$ cat src/rtl/reg_sequencer.sv
// Byte-stream instruction sequencer that drives per-register strobes into an external register bank.
// Optional build macro SEQ_ILLEGAL_TRAP_EN: an illegal opcode sets the sticky illegal flag and halts.
//
// state | meaning
// FETCH | accept an opcode byte
// IMM   | accept the MVI immediate byte
// EXEC  | one-cycle strobe to the bank, then back to FETCH
// HALT  | absorbing until rst
module reg_sequencer (
  input  logic       clk,
  input  logic       rst,
  input  logic       instr_valid,
  input  logic [7:0] instr_data,
  output logic       instr_ready,
  input  logic [7:0] rd_data,
  output logic [2:0] rd_sel,
  output logic [7:0] load,
  output logic [7:0] inr,
  output logic [7:0] dcr,
  output logic [7:0] data_out,
  output logic       halted,
  output logic       illegal,
  output logic [7:0] retired
);

  typedef enum logic [1:0] {FETCH, IMM, EXEC, HALT} state_t;
  typedef enum logic [2:0] {K_NOP, K_INR, K_DCR, K_MVI, K_MOV} kind_t;

  state_t     state, state_nxt;
  kind_t      kind, kind_nxt, dec_kind;
  logic [2:0] dst, dst_nxt, src, src_nxt;
  logic [7:0] imm, imm_nxt, retired_q, retired_nxt;
  logic       dec_legal, dec_hlt;

`ifdef SEQ_ILLEGAL_TRAP_EN
  logic illegal_q, illegal_set;
  assign illegal = illegal_q;
`else
  assign illegal = 1'b0;
`endif

  assign retired = retired_q;
  assign rd_sel  = src;
  assign halted  = (state == HALT);

  // HLT is 8'h76 and must win over MOV 6,6, so it is tested first.
  always_comb begin
    dec_kind  = K_NOP;
    dec_legal = 1'b1;
    dec_hlt   = 1'b0;
    if (instr_data == 8'h00)
      dec_kind = K_NOP;
    else if (instr_data == 8'h76)
      dec_hlt = 1'b1;
    else if (instr_data[7:6] == 2'b01)
      dec_kind = K_MOV;
    else if (instr_data[7:6] == 2'b00 && instr_data[2:0] == 3'b100)
      dec_kind = K_INR;
    else if (instr_data[7:6] == 2'b00 && instr_data[2:0] == 3'b101)
      dec_kind = K_DCR;
    else if (instr_data[7:6] == 2'b00 && instr_data[2:0] == 3'b110)
      dec_kind = K_MVI;
    else
      dec_legal = 1'b0;
  end

  always_comb begin
    state_nxt   = state;
    kind_nxt    = kind;
    dst_nxt     = dst;
    src_nxt     = src;
    imm_nxt     = imm;
    retired_nxt = retired_q;
    instr_ready = 1'b0;
    load        = 8'h00;
    inr         = 8'h00;
    dcr         = 8'h00;
    data_out    = 8'h00;
`ifdef SEQ_ILLEGAL_TRAP_EN
    illegal_set = 1'b0;
`endif
    unique case (state)
      FETCH: begin
        instr_ready = 1'b1;
        if (instr_valid) begin
          if (dec_hlt) begin
            state_nxt   = HALT;
            retired_nxt = retired_q + 8'd1;
          end else if (!dec_legal) begin
`ifdef SEQ_ILLEGAL_TRAP_EN
            illegal_set = 1'b1;
            state_nxt   = HALT;
`endif
          end else begin
            kind_nxt = dec_kind;
            dst_nxt  = instr_data[5:3];
            if (dec_kind == K_MOV) src_nxt = instr_data[2:0];
            state_nxt = (dec_kind == K_MVI) ? IMM : EXEC;
          end
        end
      end
      IMM: begin
        instr_ready = 1'b1;
        if (instr_valid) begin
          imm_nxt   = instr_data;
          state_nxt = EXEC;
        end
      end
      EXEC: begin
        retired_nxt = retired_q + 8'd1;
        state_nxt   = FETCH;
        case (kind)
          K_MVI: begin
            load     = 8'h01 << dst;
            data_out = imm;
          end
          K_MOV: begin
            load     = 8'h01 << dst;
            data_out = rd_data;
          end
          K_INR:   inr = 8'h01 << dst;
          K_DCR:   dcr = 8'h01 << dst;
          default: ;
        endcase
      end
      HALT:    ;
      default: state_nxt = FETCH;
    endcase
  end

  always_ff @(posedge clk) begin
    if (rst) begin
      state     <= FETCH;
      kind      <= K_NOP;
      dst       <= 3'd0;
      src       <= 3'd0;
      imm       <= 8'h00;
      retired_q <= 8'h00;
`ifdef SEQ_ILLEGAL_TRAP_EN
      illegal_q <= 1'b0;
`endif
    end else begin
      state     <= state_nxt;
      kind      <= kind_nxt;
      dst       <= dst_nxt;
      src       <= src_nxt;
      imm       <= imm_nxt;
      retired_q <= retired_nxt;
`ifdef SEQ_ILLEGAL_TRAP_EN
      if (illegal_set) illegal_q <= 1'b1;
`endif
    end
  end

endmodule

$ cat config.mk
export PLATFORM = asap7
export DESIGN_NAME = reg_sequencer
export DESIGN_NICKNAME = d
export VERILOG_FILES = /design/src/rtl/reg_sequencer.sv
export SDC_FILE = /design/constraint.sdc
export NUM_CORES = 1
export LEC_CHECK = 0
export BUFFER_PORTS_ARGS = -buffer_cell BUFx3_ASAP7_75t_R
export CAP_MARGIN = 20
export CELL_PAD_IN_SITES_DETAIL_PLACEMENT = 2
export CELL_PAD_IN_SITES_GLOBAL_PLACEMENT = 2
export CORE_MARGIN = 1
export CORE_UTILIZATION = 33
export CORNER = BC
export CTS_CLUSTER_SIZE = 20
export DETAILED_ROUTE_END_ITERATION = 10
export PLACE_DENSITY_LB_ADDON = 0.1
export SYNTH_ARGS = -nofsm -noshare
export SYNTH_HDL_FRONTEND = slang
export SYNTH_SLANG_ARGS = --single-unit
$ cat constraint.sdc
# times in ps, capacitances in fF
create_clock -name clk -period 360 [get_ports clk]
set_input_delay 0 -clock clk [delete_from_list [all_inputs] [get_ports clk]]
set_output_delay 0 -clock clk [all_outputs]
set_load 1 [all_outputs]
; After elaboration in Yosys (flattened, before gate mapping)
; Index checks and enable logic that the tools add are counted.
[totals]
wordCells = 74
reg_bits = 27
out_inout_bits = 46
in_bits = 19
[op_classes]
eq_ne = 18
n_addsub = 1
n_bitwise = 1
n_reduce_logical = 15
mux = 32
shift = 1
[ops]
columns = op, count
row1 = $mux W8, 9
row2 = $pmux W8 S2, 2
row3 = $mux W2, 8
row4 = $eq A3 B3 Y1 const B, 5
row5 = $eq A3 B2 Y1 const B, 3
row6 = $mux W1, 9
row7 = $mux W3, 3
row8 = $add A8 B1 Y8 const B, 1
row9 = $eq A8 B7 Y1 const B, 1
row10 = $logic_not A8 Y1, 1
row11 = $reduce_and A4 Y1, 2
row12 = $shl A1 B3 Y8 const A, 1
row13 = $ne A2 B2 Y1 const B, 3
row14 = $pmux W2 S3, 1
row15 = $reduce_and A5 Y1, 1
row16 = $eq A2 B1 Y1 const B, 2
row17 = $eq A2 B2 Y1 const B, 2
row18 = $logic_not A2 Y1, 2
row19 = $reduce_or A2 Y1, 2
row20 = $eq A3 B1 Y1 const B, 1
row21 = $logic_and A1 B1 Y1, 3
row22 = $ne A3 B3 Y1 const B, 1
row23 = $reduce_and A3 Y1, 1
row24 = $reduce_bool A3 Y1, 1
row25 = 3 further kinds, 3

; Depth between registers and ports, before layout
; Gate-level depths: netlist (run 1).
[depth]
ltp_word = 14
mapped_depth = 7
mapped_depth_nobuf = 5

; Least setup slack after synthesis (run 1)
; OpenSTA, ideal clock, no wires.
[synth_path]
path_type = reg-to-reg
start = reg state[1]
end = reg dst[0]
n_path_buf = 1
required_ps = 349.9
arrival_ps = 179.8
stages_incl_launch_ff = 7
setup_ps = 10.1
slack_ps = 170.1
period_less_slack_ps = 189.9
cell_sequence = DFFHQNx1 > INVx1 > OR3x1 > AO21x1 > BUFx2 > OR3x1 > OA211x2
[synth_via]
elab_chain_cells = 2
[synth_lines]
columns = element, line_no
row1 = from (decl), 29  ; state_t state, state_nxt;
row2 = from (signal assigned), 143  ; state <= state_nxt;
row3 = $logic_not A2 Y1, 82  ; unique case (state)
row4 = $reduce_and A4 Y1 (no line), --
row5 = to (signal assigned), 145  ; dst <= dst_nxt;
row6 = to (decl), 31  ; logic [2:0] dst, dst_nxt, src, src_nxt;
; No other way between the ends.
; A chain may end at the register's enable or synchronous reset.

; Worst setup path after layout (run 1)
[layout_path]
start = reg kind[2]
end = out load[0]
[layout_via]
elab_chain_cells = 4
word_cells_on_any_way = 5
classes_between = eq/ne: 2 / mux: 2 / reduce/logical: 1
[layout_lines]
columns = element, line_no
row1 = from (decl), 30  ; kind_t kind, kind_nxt, dec_kind;
row2 = from (signal assigned), 144  ; kind <= kind_nxt;
row3 = $eq A3 B3 Y1 / $eq A3 B2 Y1 (equally long branches), 112  ; case (kind)
row4 = $reduce_or A2 Y1 (no line) *, --
row5 = $mux W8 *, --
row6 = $mux W8 *, 82
row7 = to (decl), 17  ; output logic [7:0] load,
; Every way passes the cells marked *; elsewhere a longest branch is shown, timed or not.

==> results of run 1 <==
worst max-delay path: stages, from the launching register on:
cell and delay (ps):
DFFHQNx1_ASAP7_75t_R 46, INVx1_ASAP7_75t_R 16, OR3x1_ASAP7_75t_R 47, NAND2x1_ASAP7_75t_R 37, AND5x1_ASAP7_75t_R 33, BUFx3_ASAP7_75t_R 14
logic make-up (layout without fill, tap and decap cells):
family | Yosys count | in the layout | share of synthesized area [%]
and+or+nand+nor | 101 | 101 | 36.0
other | 1 | 1 | 0.170
buffers and inverters | 45 | 118 | 10.2
xor gates and xnor gates | 1 | 1 | 0.678
DFF | 27 | 27 | 30.5
AOI/OAI and AO/OA | 52 | 52 | 22.5
sequential cells by signal, indices dropped and copies added (netlist names):
name	cells
dst	3
imm	8
kind	3
rd_sel	3
retired	8
state	2
worst paths after layout:
kind / to / slack, ps / depth (start not counted)
setup / recovery: load[0] / 129 / 5
hold / removal: state[0] / 4 / 5
hold reg to reg: retired[7] / 55 / 2
setup reg to reg: dst[0] / 162 / 5
synth_stat cells:
cell type and n:
AOI21x1_ASAP7_75t_R 1, TIELOx1_ASAP7_75t_R 1, AND3x1_ASAP7_75t_R 10, OAI21x1_ASAP7_75t_R 6
AO21x1_ASAP7_75t_R 15, OR4x1_ASAP7_75t_R 7, XNOR2x1_ASAP7_75t_R 1, AO32x1_ASAP7_75t_R 1
BUFx3_ASAP7_75t_R 1, OA21x2_ASAP7_75t_R 7, NOR2x1_ASAP7_75t_R 17, OR3x1_ASAP7_75t_R 8
AND5x1_ASAP7_75t_R 5, AND2x2_ASAP7_75t_R 23, INVx1_ASAP7_75t_R 28, OA31x2_ASAP7_75t_R 1
NAND2x1_ASAP7_75t_R 16, OA211x2_ASAP7_75t_R 19, BUFx6f_ASAP7_75t_R 2, AO211x2_ASAP7_75t_R 1
OR5x1_ASAP7_75t_R 1, AOI211x1_ASAP7_75t_R 1, BUFx2_ASAP7_75t_R 14, OR2x2_ASAP7_75t_R 3
DFFHQNx1_ASAP7_75t_R 27, AND4x1_ASAP7_75t_R 11
layout make-up:
class                           count  area [sq um]
Clock buffer                        4         0.292
Fill cell                         528          42.3
Inverter                           28          1.22
Multi-Input combinational cell    154          15.3
Sequential cell                    27          7.87
Tap cell                           64          1.87
Tie cell                            1        0.0437
Timing Repair Buffer               86          7.19
power by group through the flow:
stage / logic, mW / registers, mW / clock network [mW]
finish: 0.0430 / 0.121 / 0.0493
global route: 0.0451 / 0.121 / 0.0531
CTS: 0.0431 / 0.121 / 0.0506
detailed placement: 0.0376 / 0.125 / 0
global placement: 0.0374 / 0.125 / 0
floorplan: 0.0305 / 0.123 / 0
stage by stage:
stage,cell area (sq um),hold slack (ps),utilization [%]
after CTS,33.7,3.51,44.4
final,33.7,3.63,44.4
after floorplan,25.8,10.7,-
after global placement,31.8,14.4,41.8
after global routing,33.7,4.32,44.4
after detailed placement,31.8,14.1,41.8
routing by layer:
layer | vias to the layer above | routed length [microns]
M1 | 925 | -
M7 | - | 0
M6 | 0 | 0
M2 | 1172 | 291
M5 | 0 | 20
M4 | 27 | 43
M3 | 109 | 300
layout by cell type (no fill, tap or decap), types with 11 or more instances in the layout:
master / instances
BUFx3_ASAP7_75t_R: 63
INVx1_ASAP7_75t_R: 28
BUFx2_ASAP7_75t_R: 27
DFFHQNx1_ASAP7_75t_R: 27
AND2x2_ASAP7_75t_R: 23
OA211x2_ASAP7_75t_R: 19
NOR2x1_ASAP7_75t_R: 17
NAND2x1_ASAP7_75t_R: 16
AO21x1_ASAP7_75t_R: 15
AND4x1_ASAP7_75t_R: 11
==> impl_metrics.ini, run 1 <==
[clocking]
cts_hold_buf = 23
tritoncts.num_buffers = 3
cts.sinks = 27
h-tree-depth = 1
tritoncts = built
cts-root-to-sink-buffers = 2
clk_pin_slew_ps = 33
clock_latency_ps = 37
cts_root_buffer = BUFx2_ASAP7_75t_R
cts_resized = 0
cts_setup_buffers = 0

[synth]
synth_top_cell_area_share_pct = 30.5
synth_cell_type_count = 26
netlist_area_sq_um = 25.8
synth-seq-area-share_pct = 30.5
yosysWarnings = 1
synthesis.nets = 246
post_synth_inst_count = 227
synth_seq_cells = 27
largest_area_contributor_in_the_netlist = DFFHQNx1_ASAP7_75t_R
syn_area_per_cell_sq_um = 0.114
synth.area.top_cells = DFFHQNx1_ASAP7_75t_R, OA211x2_ASAP7_75t_R, AND2x2_ASAP7_75t_R

[power_and_ir_drop]
cellInternalPower_mw = 0.152
power_switching_share_pct = 28.5
power.leakage_nw = 22.4
clockPowerShare_pct = 23.1
comb_power_share_pct = 20.2
p_switching_mw = 0.0608
power-per-cell-area_mw_per_mm2 = 6320
irDropWorstVdd_mv = 1.86
total_power_mw = 0.213
power_frac_seq_pct = 56.7

[timing]
final-hold-violation-count = 0
max-slew-margin-rel_pct = 69.2
slew_at_the_pin_closest_to_its_max_slew_limit_ps = 98.6
fmax_mhz = 4330
final_critical_path_setup_slack_ps = 129
finalSetupTns_ps = 0
finalSetupViolations = 0
final_skew_ps = 2.84
layout_min_cycle_time_ps = 231
timing.final.max_slew_violations = 0
period_share_pct = 64.2
rsz0062_at_grt = no

[critical_path]
cp_class = reg2out
worstPathArrival_ps = 231
crit_path_max_fanout = 9
startpoint = kind[2]
worst-endpoint-required_ps = 360
critPathLaunchType = flip-flop
rr_startpoint = state[1]
end_kind = primary output

[flow_run]
cap_violations = 0

[floorplanning]
design.portCount = 65
floorplan.core_area_sq_um = 76.0
die_w_microns = 10.8
die_area_sq_um = 118
rows = 32
initial_core_util_pct = 33.9
fp.dieH_microns = 10.8

[placed_design]
io_buffer_count = 63
place.detailed.hpwl_microns = 500
routabilityCongestion = 0.512
dp_cells = 337
pre_cts_ws_ps = 160

[min_path]
min-delay-path-class = in2reg
hold_path.startpoint = instr_valid

[global_route]
global_route.overflow_total = 0
grt_busiest_layer = M2
grt_use_total_pct = 6.74
first_global_vias = 2143
globalRoutem3Util_pct = 13.0
m4_usage_pct = 1.87
grt_max_degree = 24
grt.m2_usage_pct = 16.2
grt_pass1_wl_microns = 1060

[detailed_routing]
post-route-drc-count = 0
finalWirelength_microns = 655
routed-via-count = 2233
wire_per_inst_microns = 1.80
tritonroute_pass_1_iters = 4
initial_drc_count = 78
ant_nets = 0
vias_per_cell = 6.13

[cells_and_area]
finalNonFillerCells = 364
number_of_antenna_diodes = 0
finalNetCount = 320
syn_to_final_growth_pct = 30.8
final_layout_size_suffix_gt1_share_pct = 48.0

[run_status]
run_status = finished clean
Power figures use the tool's default switching activity.
==> inputs of run 2 (changes only) <==
Settings changed: ABC_AREA set to 1, CORE_UTILIZATION 33 to 29.
Clock period 360 ps to 200 ps, I/O delays scaled along.
==> run 2 against run 1 <==
Worst setup slack got worse by 120 ps; synthesized area rose by 14%; first-iteration DRC count fell by 42%; clock power rose by 81%; synthesized cell count rose by 11%; power rose by 96%; combinational power rose to 2.7 times the previous value; hold slack got worse by 2.4 ps; highest routed layer unchanged.
==> impl_metrics.ini, run 2 <==
[run_status]
run_status = finished clean

[synth]
netlist_area_sq_um = 29.3
async_flop_share_pct = 0
synth.area.top_cells = DFFHQNx1_ASAP7_75t_R, AND5x1_ASAP7_75t_R, NAND2x1_ASAP7_75t_R
synth_seq_cells = 27
synth_cell_type_count = 30
synth_top_cell_area_share_pct = 26.9
syn_area_per_cell_sq_um = 0.117
post-synth-top-count-cell = INVx1_ASAP7_75t_R
yosysWarnings = 1
synth-seq-area-share_pct = 26.9
synth_commonest_cells = INVx1_ASAP7_75t_R, DFFHQNx1_ASAP7_75t_R, NAND2x1_ASAP7_75t_R
post_synth_inst_count = 251
synthesis.nets = 270
largest_area_contributor_in_the_netlist = DFFHQNx1_ASAP7_75t_R
postSynth.topFlopCell = DFFHQNx1_ASAP7_75t_R

[detailed_routing]
tritonroute_pass_1_iters = 3
post-route-drc-count = 0
wl_m3_microns = 343
routed-via-count = 2356
initial_drc_count = 45
ant_nets = 0
finalWirelength_microns = 712
detailroute.wirelength.m4_microns = 26
wire_per_inst_microns = 1.75
m2_length_microns = 314
vias_per_cell = 5.79

[floorplanning]
die_area_sq_um = 145
fp.dieH_microns = 12.1
design.portCount = 65
rows = 36
initial_core_util_pct = 30.2
floorplan.core_area_sq_um = 97.1
die_w_microns = 12.1

[power_and_ir_drop]
comb_power_share_pct = 27.7
cellInternalPower_mw = 0.285
power-per-cell-area_mw_per_mm2 = 10700
p_switching_mw = 0.133
power_switching_share_pct = 31.7
power.leakage_nw = 26.7
irDropWorstVdd_mv = 3.26
power_frac_seq_pct = 50.9
clockPowerShare_pct = 21.4
total_power_mw = 0.418

[clocking]
tritoncts.num_buffers = 3
h-tree-depth = 1
cts.sinks = 27
tritoncts = built
cts_root_buffer = BUFx2_ASAP7_75t_R
cts-root-to-sink-buffers = 2
clock_latency_ps = 38
clk_pin_slew_ps = 34

[critical_path]
worstPathArrival_ps = 192
cp_class = reg2out
cpPeakStageDelay_ps = 50
worst-endpoint-required_ps = 200
crit_path_max_fanout = 9
end_kind = primary output
critical_path.cell_chain = INVx2 -> AND3x4 -> OR2x6 -> AND5x1 -> BUFx3
timing.critical_path.slowest_stage_cell = DFFHQNx1_ASAP7_75t_R
critPathLaunchType = flip-flop

[global_route]
first_global_vias = 2455
grt_use_total_pct = 5.95
grt_max_degree = 27
global_route.overflow_total = 0
grt_pass1_wl_microns = 1150

[cells_and_area]
number_of_antenna_diodes = 0
final_core_utilization_pct = 40.3
syn_to_final_growth_pct = 33.5
finalNetCount = 355
layout.cells.most_common_list = BUFx3_ASAP7_75t_R, INVx1_ASAP7_75t_R, NAND2x1_ASAP7_75t_R
final_layout_size_suffix_gt1_share_pct = 46.6
layout_commonest_cell = BUFx3_ASAP7_75t_R
design_area_final_sq_um = 39.1

[timing]
max-slew-margin-rel_pct = 75.5
timing.final.max_slew_violations = 0
finalSetupViolations = 0
layout_min_cycle_time_ps = 192
final_skew_ps = 3.10
hold_slack_ps = 1.27
period_share_pct = 96.1
fmax_mhz = 5210
rsz0062_at_grt = yes
final-hold-violation-count = 0
slew_at_the_pin_closest_to_its_max_slew_limit_ps = 78.5

[min_path]
min-delay-path-class = in2reg

[placed_design]
place.detailed.hpwl_microns = 553
placed_area_sq_um = 36.5
io_buffer_count = 63
routabilityCongestion = 0.499

[flow_run]
cap_violations = 0
==> run 2: cell types whose count changed after synthesis, sizes merged, moves of 10 or more <==
cell and change:
AO21 -12, AOI21 +12, INV +11, NAND2 +15, AND4 -10, AND5 +19
NOR2 +11, OA211 -11
==> run 2: final timing paths <==
path           endpoint        from  cells after the start  slack, ps
min reg2reg  retired[1]  retired[1]                      1         45
max reg2reg  retired[7]    state[1]                      8          9
max             load[6]     kind[1]                      5          8
min             kind[1]         rst                      4          1
==> run 2: logic make-up after synthesis <==
| kind of cell | Yosys count | synth area share [%] |
|---|---|---|
| xor+xnor | 4 | 2.19 |
| other cells | 1 | 0.149 |
| compound gates | 48 | 19.0 |
| simple gates | 116 | 41.5 |
| buf+inv | 55 | 10.4 |
| flops | 27 | 26.9 |
==> run 2: area by class of cell <==
| class | instances | area [sq um] |
|---|---|---|
| multi-input cells | 168 | 18.7 |
| repair buffers | 96 | 8.27 |
| well taps | 72 | 2.10 |
| inverters | 39 | 1.82 |
| fillers | 658 | 58.0 |
| tie cells | 1 | 0.0437 |
| flip-flops and latches | 27 | 7.90 |
| clock buffers | 4 | 0.292 |
==> run 2: power groups by stage <==
stage / sequential, mW / combinational, mW / clock, mW
global placement: 0.221 / 0.102 / 0
floorplan: 0.220 / 0.0746 / 0
global route: 0.213 / 0.122 / 0.0982
finish: 0.212 / 0.116 / 0.0894
CTS: 0.212 / 0.113 / 0.0931
detailed placement: 0.221 / 0.102 / 0
==> run 2: metal layers <==
| metal | share of wire, % | vias to the layer above | global-route usage, % |
|---|---|---|---|
| M5 | 3.9 | 0 | 1.74 |
| M1 | - | 1016 | - |
| M4 | 3.7 | 30 | 1.19 |
| M3 | 48 | 82 | 12.0 |
| M6 | 0 | 0 | 0 |
| M2 | 44 | 1228 | 13.9 |
| M7 | 0 | - | 0 |
==> run 2: worst max-delay path, delay by kind of cell, from the launching register on <==
family,cells,cell delay [ps]
buffers and inverters,2,28
DFF,1,50
and+or+nand+nor,3,74
==> run 2: what timing repair did <==
item / CTS / global route
hold endpoints to repair: 20 / 0
pin swaps: 0 / 1
setup endpoints to repair: 26 / 24
setup buffers: 3 / 3
hold buffers: 17 / 0
gates cloned: 0 / 1
resized for setup: 7 / 6
==> run 2: through the flow <==
| stage | setup slack (ps) | setup TNS, ps | cells |
|---|---|---|---|
| finish | 7.88 | 0 | 407 |
| global route | -0.483 | -0.483 | 407 |
| CTS | 0.347 | 0 | 403 |
| detailed placement | 12.3 | 0 | 379 |
| global placement | 12.8 | 0 | 379 |
| floorplan | 19.8 | 0 | 251 |
==> inputs of run 3 (changes only) <==
Settings changed: CORE_UTILIZATION 29 to 35, SKIP_CTS_REPAIR_TIMING set to 1.
Clock period 200 ps to 240 ps, I/O delays scaled along.
==> run 3 against run 2 <==
Sequential share of layout area is 0.69 points higher; non-clock buffer count is 10 lower; clock skew is 0.43 ps higher; sequential power is 15% lower; wire length is 2.7% lower; die area is 14% lower; sequential cell count stayed put; clock power is 12% higher; cell count is 3.9% lower; core utilization is 6.4 points higher; worst setup slack better by 3.5 ps; critical path type unchanged; power is 12% lower.
==> impl_metrics.ini, run 3 (synthesized netlist as in run 2, its figures left out) <==
[cells_and_area]
final_layout_size_suffix_gt1_share_pct = 43.4
finalNetCount = 345
layout.cells.most_common_list = BUFx3_ASAP7_75t_R, INVx1_ASAP7_75t_R, NAND2x1_ASAP7_75t_R
number_of_antenna_diodes = 0
layout_commonest_cell = BUFx3_ASAP7_75t_R
syn_to_final_growth_pct = 28.8

[clocking]
h-tree-depth = 1
tritoncts.num_buffers = 3
cts.sinks = 27
cts_root_buffer = BUFx2_ASAP7_75t_R
clock_latency_ps = 39
cts-root-to-sink-buffers = 2
tritoncts = built
clk_pin_slew_ps = 34

[timing]
finalSetupViolations = 0
slew_at_the_pin_closest_to_its_max_slew_limit_ps = 77.2
fmax_mhz = 4370
max-slew-margin-rel_pct = 75.9
hold_slack_ps = 1.81
rsz0062_at_grt = no
finalSetupTns_ps = 0
final-hold-violation-count = 0
final_skew_ps = 3.53
period_share_pct = 95.2
timing.final.max_slew_violations = 0
layout_min_cycle_time_ps = 229

[floorplanning]
design.portCount = 65
initial_core_util_pct = 36.2
fp.dieH_microns = 11.1
floorplan.core_area_sq_um = 80.8
rows = 33
die_area_sq_um = 124
die_w_microns = 11.1

[power_and_ir_drop]
power.leakage_nw = 25.0
irDropWorstVdd_mv = 2.24
power-per-cell-area_mw_per_mm2 = 9720

[detailed_routing]
vias_per_cell = 6.15
tritonroute_pass_1_iters = 3
routed-via-count = 2403
initial_drc_count = 72
ant_nets = 0
wl_m3_microns = 327
wire_per_inst_microns = 1.77
post-route-drc-count = 0
finalWirelength_microns = 693
detailroute.wirelength.m4_microns = 36
m2_length_microns = 305

[flow_run]
cap_violations = 0

[critical_path]
worstPathArrival_ps = 229
end_kind = primary output
cp_class = reg2out
worst-endpoint-required_ps = 240
critPathLaunchType = flip-flop
crit_path_max_fanout = 25

[global_route]
first_global_vias = 2281
global_route.overflow_total = 0
grt_use_total_pct = 6.69
grt_pass1_wl_microns = 1090
grt_max_degree = 26

[placed_design]
place.detailed.hpwl_microns = 543
io_buffer_count = 63
routabilityCongestion = 0.531

[run_status]
run_status = finished clean

[min_path]
min-delay-path-class = in2reg
-- run 3: cell count changes in the layout (fill, tap and decap cells not counted), moves of 2 or more --
cell / before / now
AND3x1_ASAP7_75t_R: 3 / 5
AND3x4_ASAP7_75t_R: 2 / 0
BUFx2_ASAP7_75t_R: 21 / 23
BUFx3_ASAP7_75t_R: 77 / 65
INVx1_ASAP7_75t_R: 34 / 36
INVx2_ASAP7_75t_R: 3 / 1
-- run 3: worst max-delay path, stage by stage, from the launching register on --
cell and delay (ps):
DFFHQNx2_ASAP7_75t_R 60, INVx1_ASAP7_75t_R 21, NAND2x1_ASAP7_75t_R 16, INVx2_ASAP7_75t_R 19
BUFx6f_ASAP7_75t_R 22, AND5x1_ASAP7_75t_R 32, BUFx3_ASAP7_75t_R 14
-- run 3: cell type report --
cell class,count,area (sq um)
timing repair buffer,86,7.29
inverter,39,1.79
fill,568,43.1
tie,1,0.0437
clock buffer,4,0.452
multi-input combinational,168,18.3
tap,66,1.92
sequential,27,7.89
-- run 3: path summary, 6_finish.rpt --
check	from	endpoint	slack (ps)	cells after the start
hold / removal	instr_data[1]	rd_sel[1]	2	5
setup reg to reg	state[0]	dst[0]	52	6
hold reg to reg	retired[1]	retired[1]	48	1
setup / recovery	state[1]	inr[1]	11	6
-- run 3: metrics by stage --
stage | instances | cell area [sq um] | worst slack [ps] | util, % | total power, mW
2_1_floorplan | 251 | 29.3 | 59.8 | - | 0.246
3_3_place_gp | 367 | 35.8 | 49.3 | 44.3 | 0.266
3_5_place_dp | 367 | 35.8 | 45.5 | 44.3 | 0.266
4_1_cts | 371 | 36.2 | -2.10 | 44.8 | 0.362
5_1_grt | 391 | 37.7 | 3.07 | 46.7 | 0.378
6_report | 391 | 37.7 | 11.4 | 46.7 | 0.367
-- run 3: routing by layer --
layer | share of wire, % | vias to the layer above | global-route usage [%]
M2 | 44 | 1274 | 16.2
M7 | 0 | - | 0
M6 | 0 | 0 | 0
M4 | 5.2 | 33 | 1.37
M5 | 3.5 | 0 | 1.97
M1 | - | 996 | -
M3 | 47 | 100 | 12.9
-- run 3: power by group --
group	total (mW)	leakage (nW)	switching, mW	internal (mW)
Clock	0.100	0.359	0.0543	0.0457
Combinational	0.0852	20.2	0.0501	0.0350
Sequential	0.181	4.48	0.00692	0.174
Total	0.367	25.0	0.111	0.255
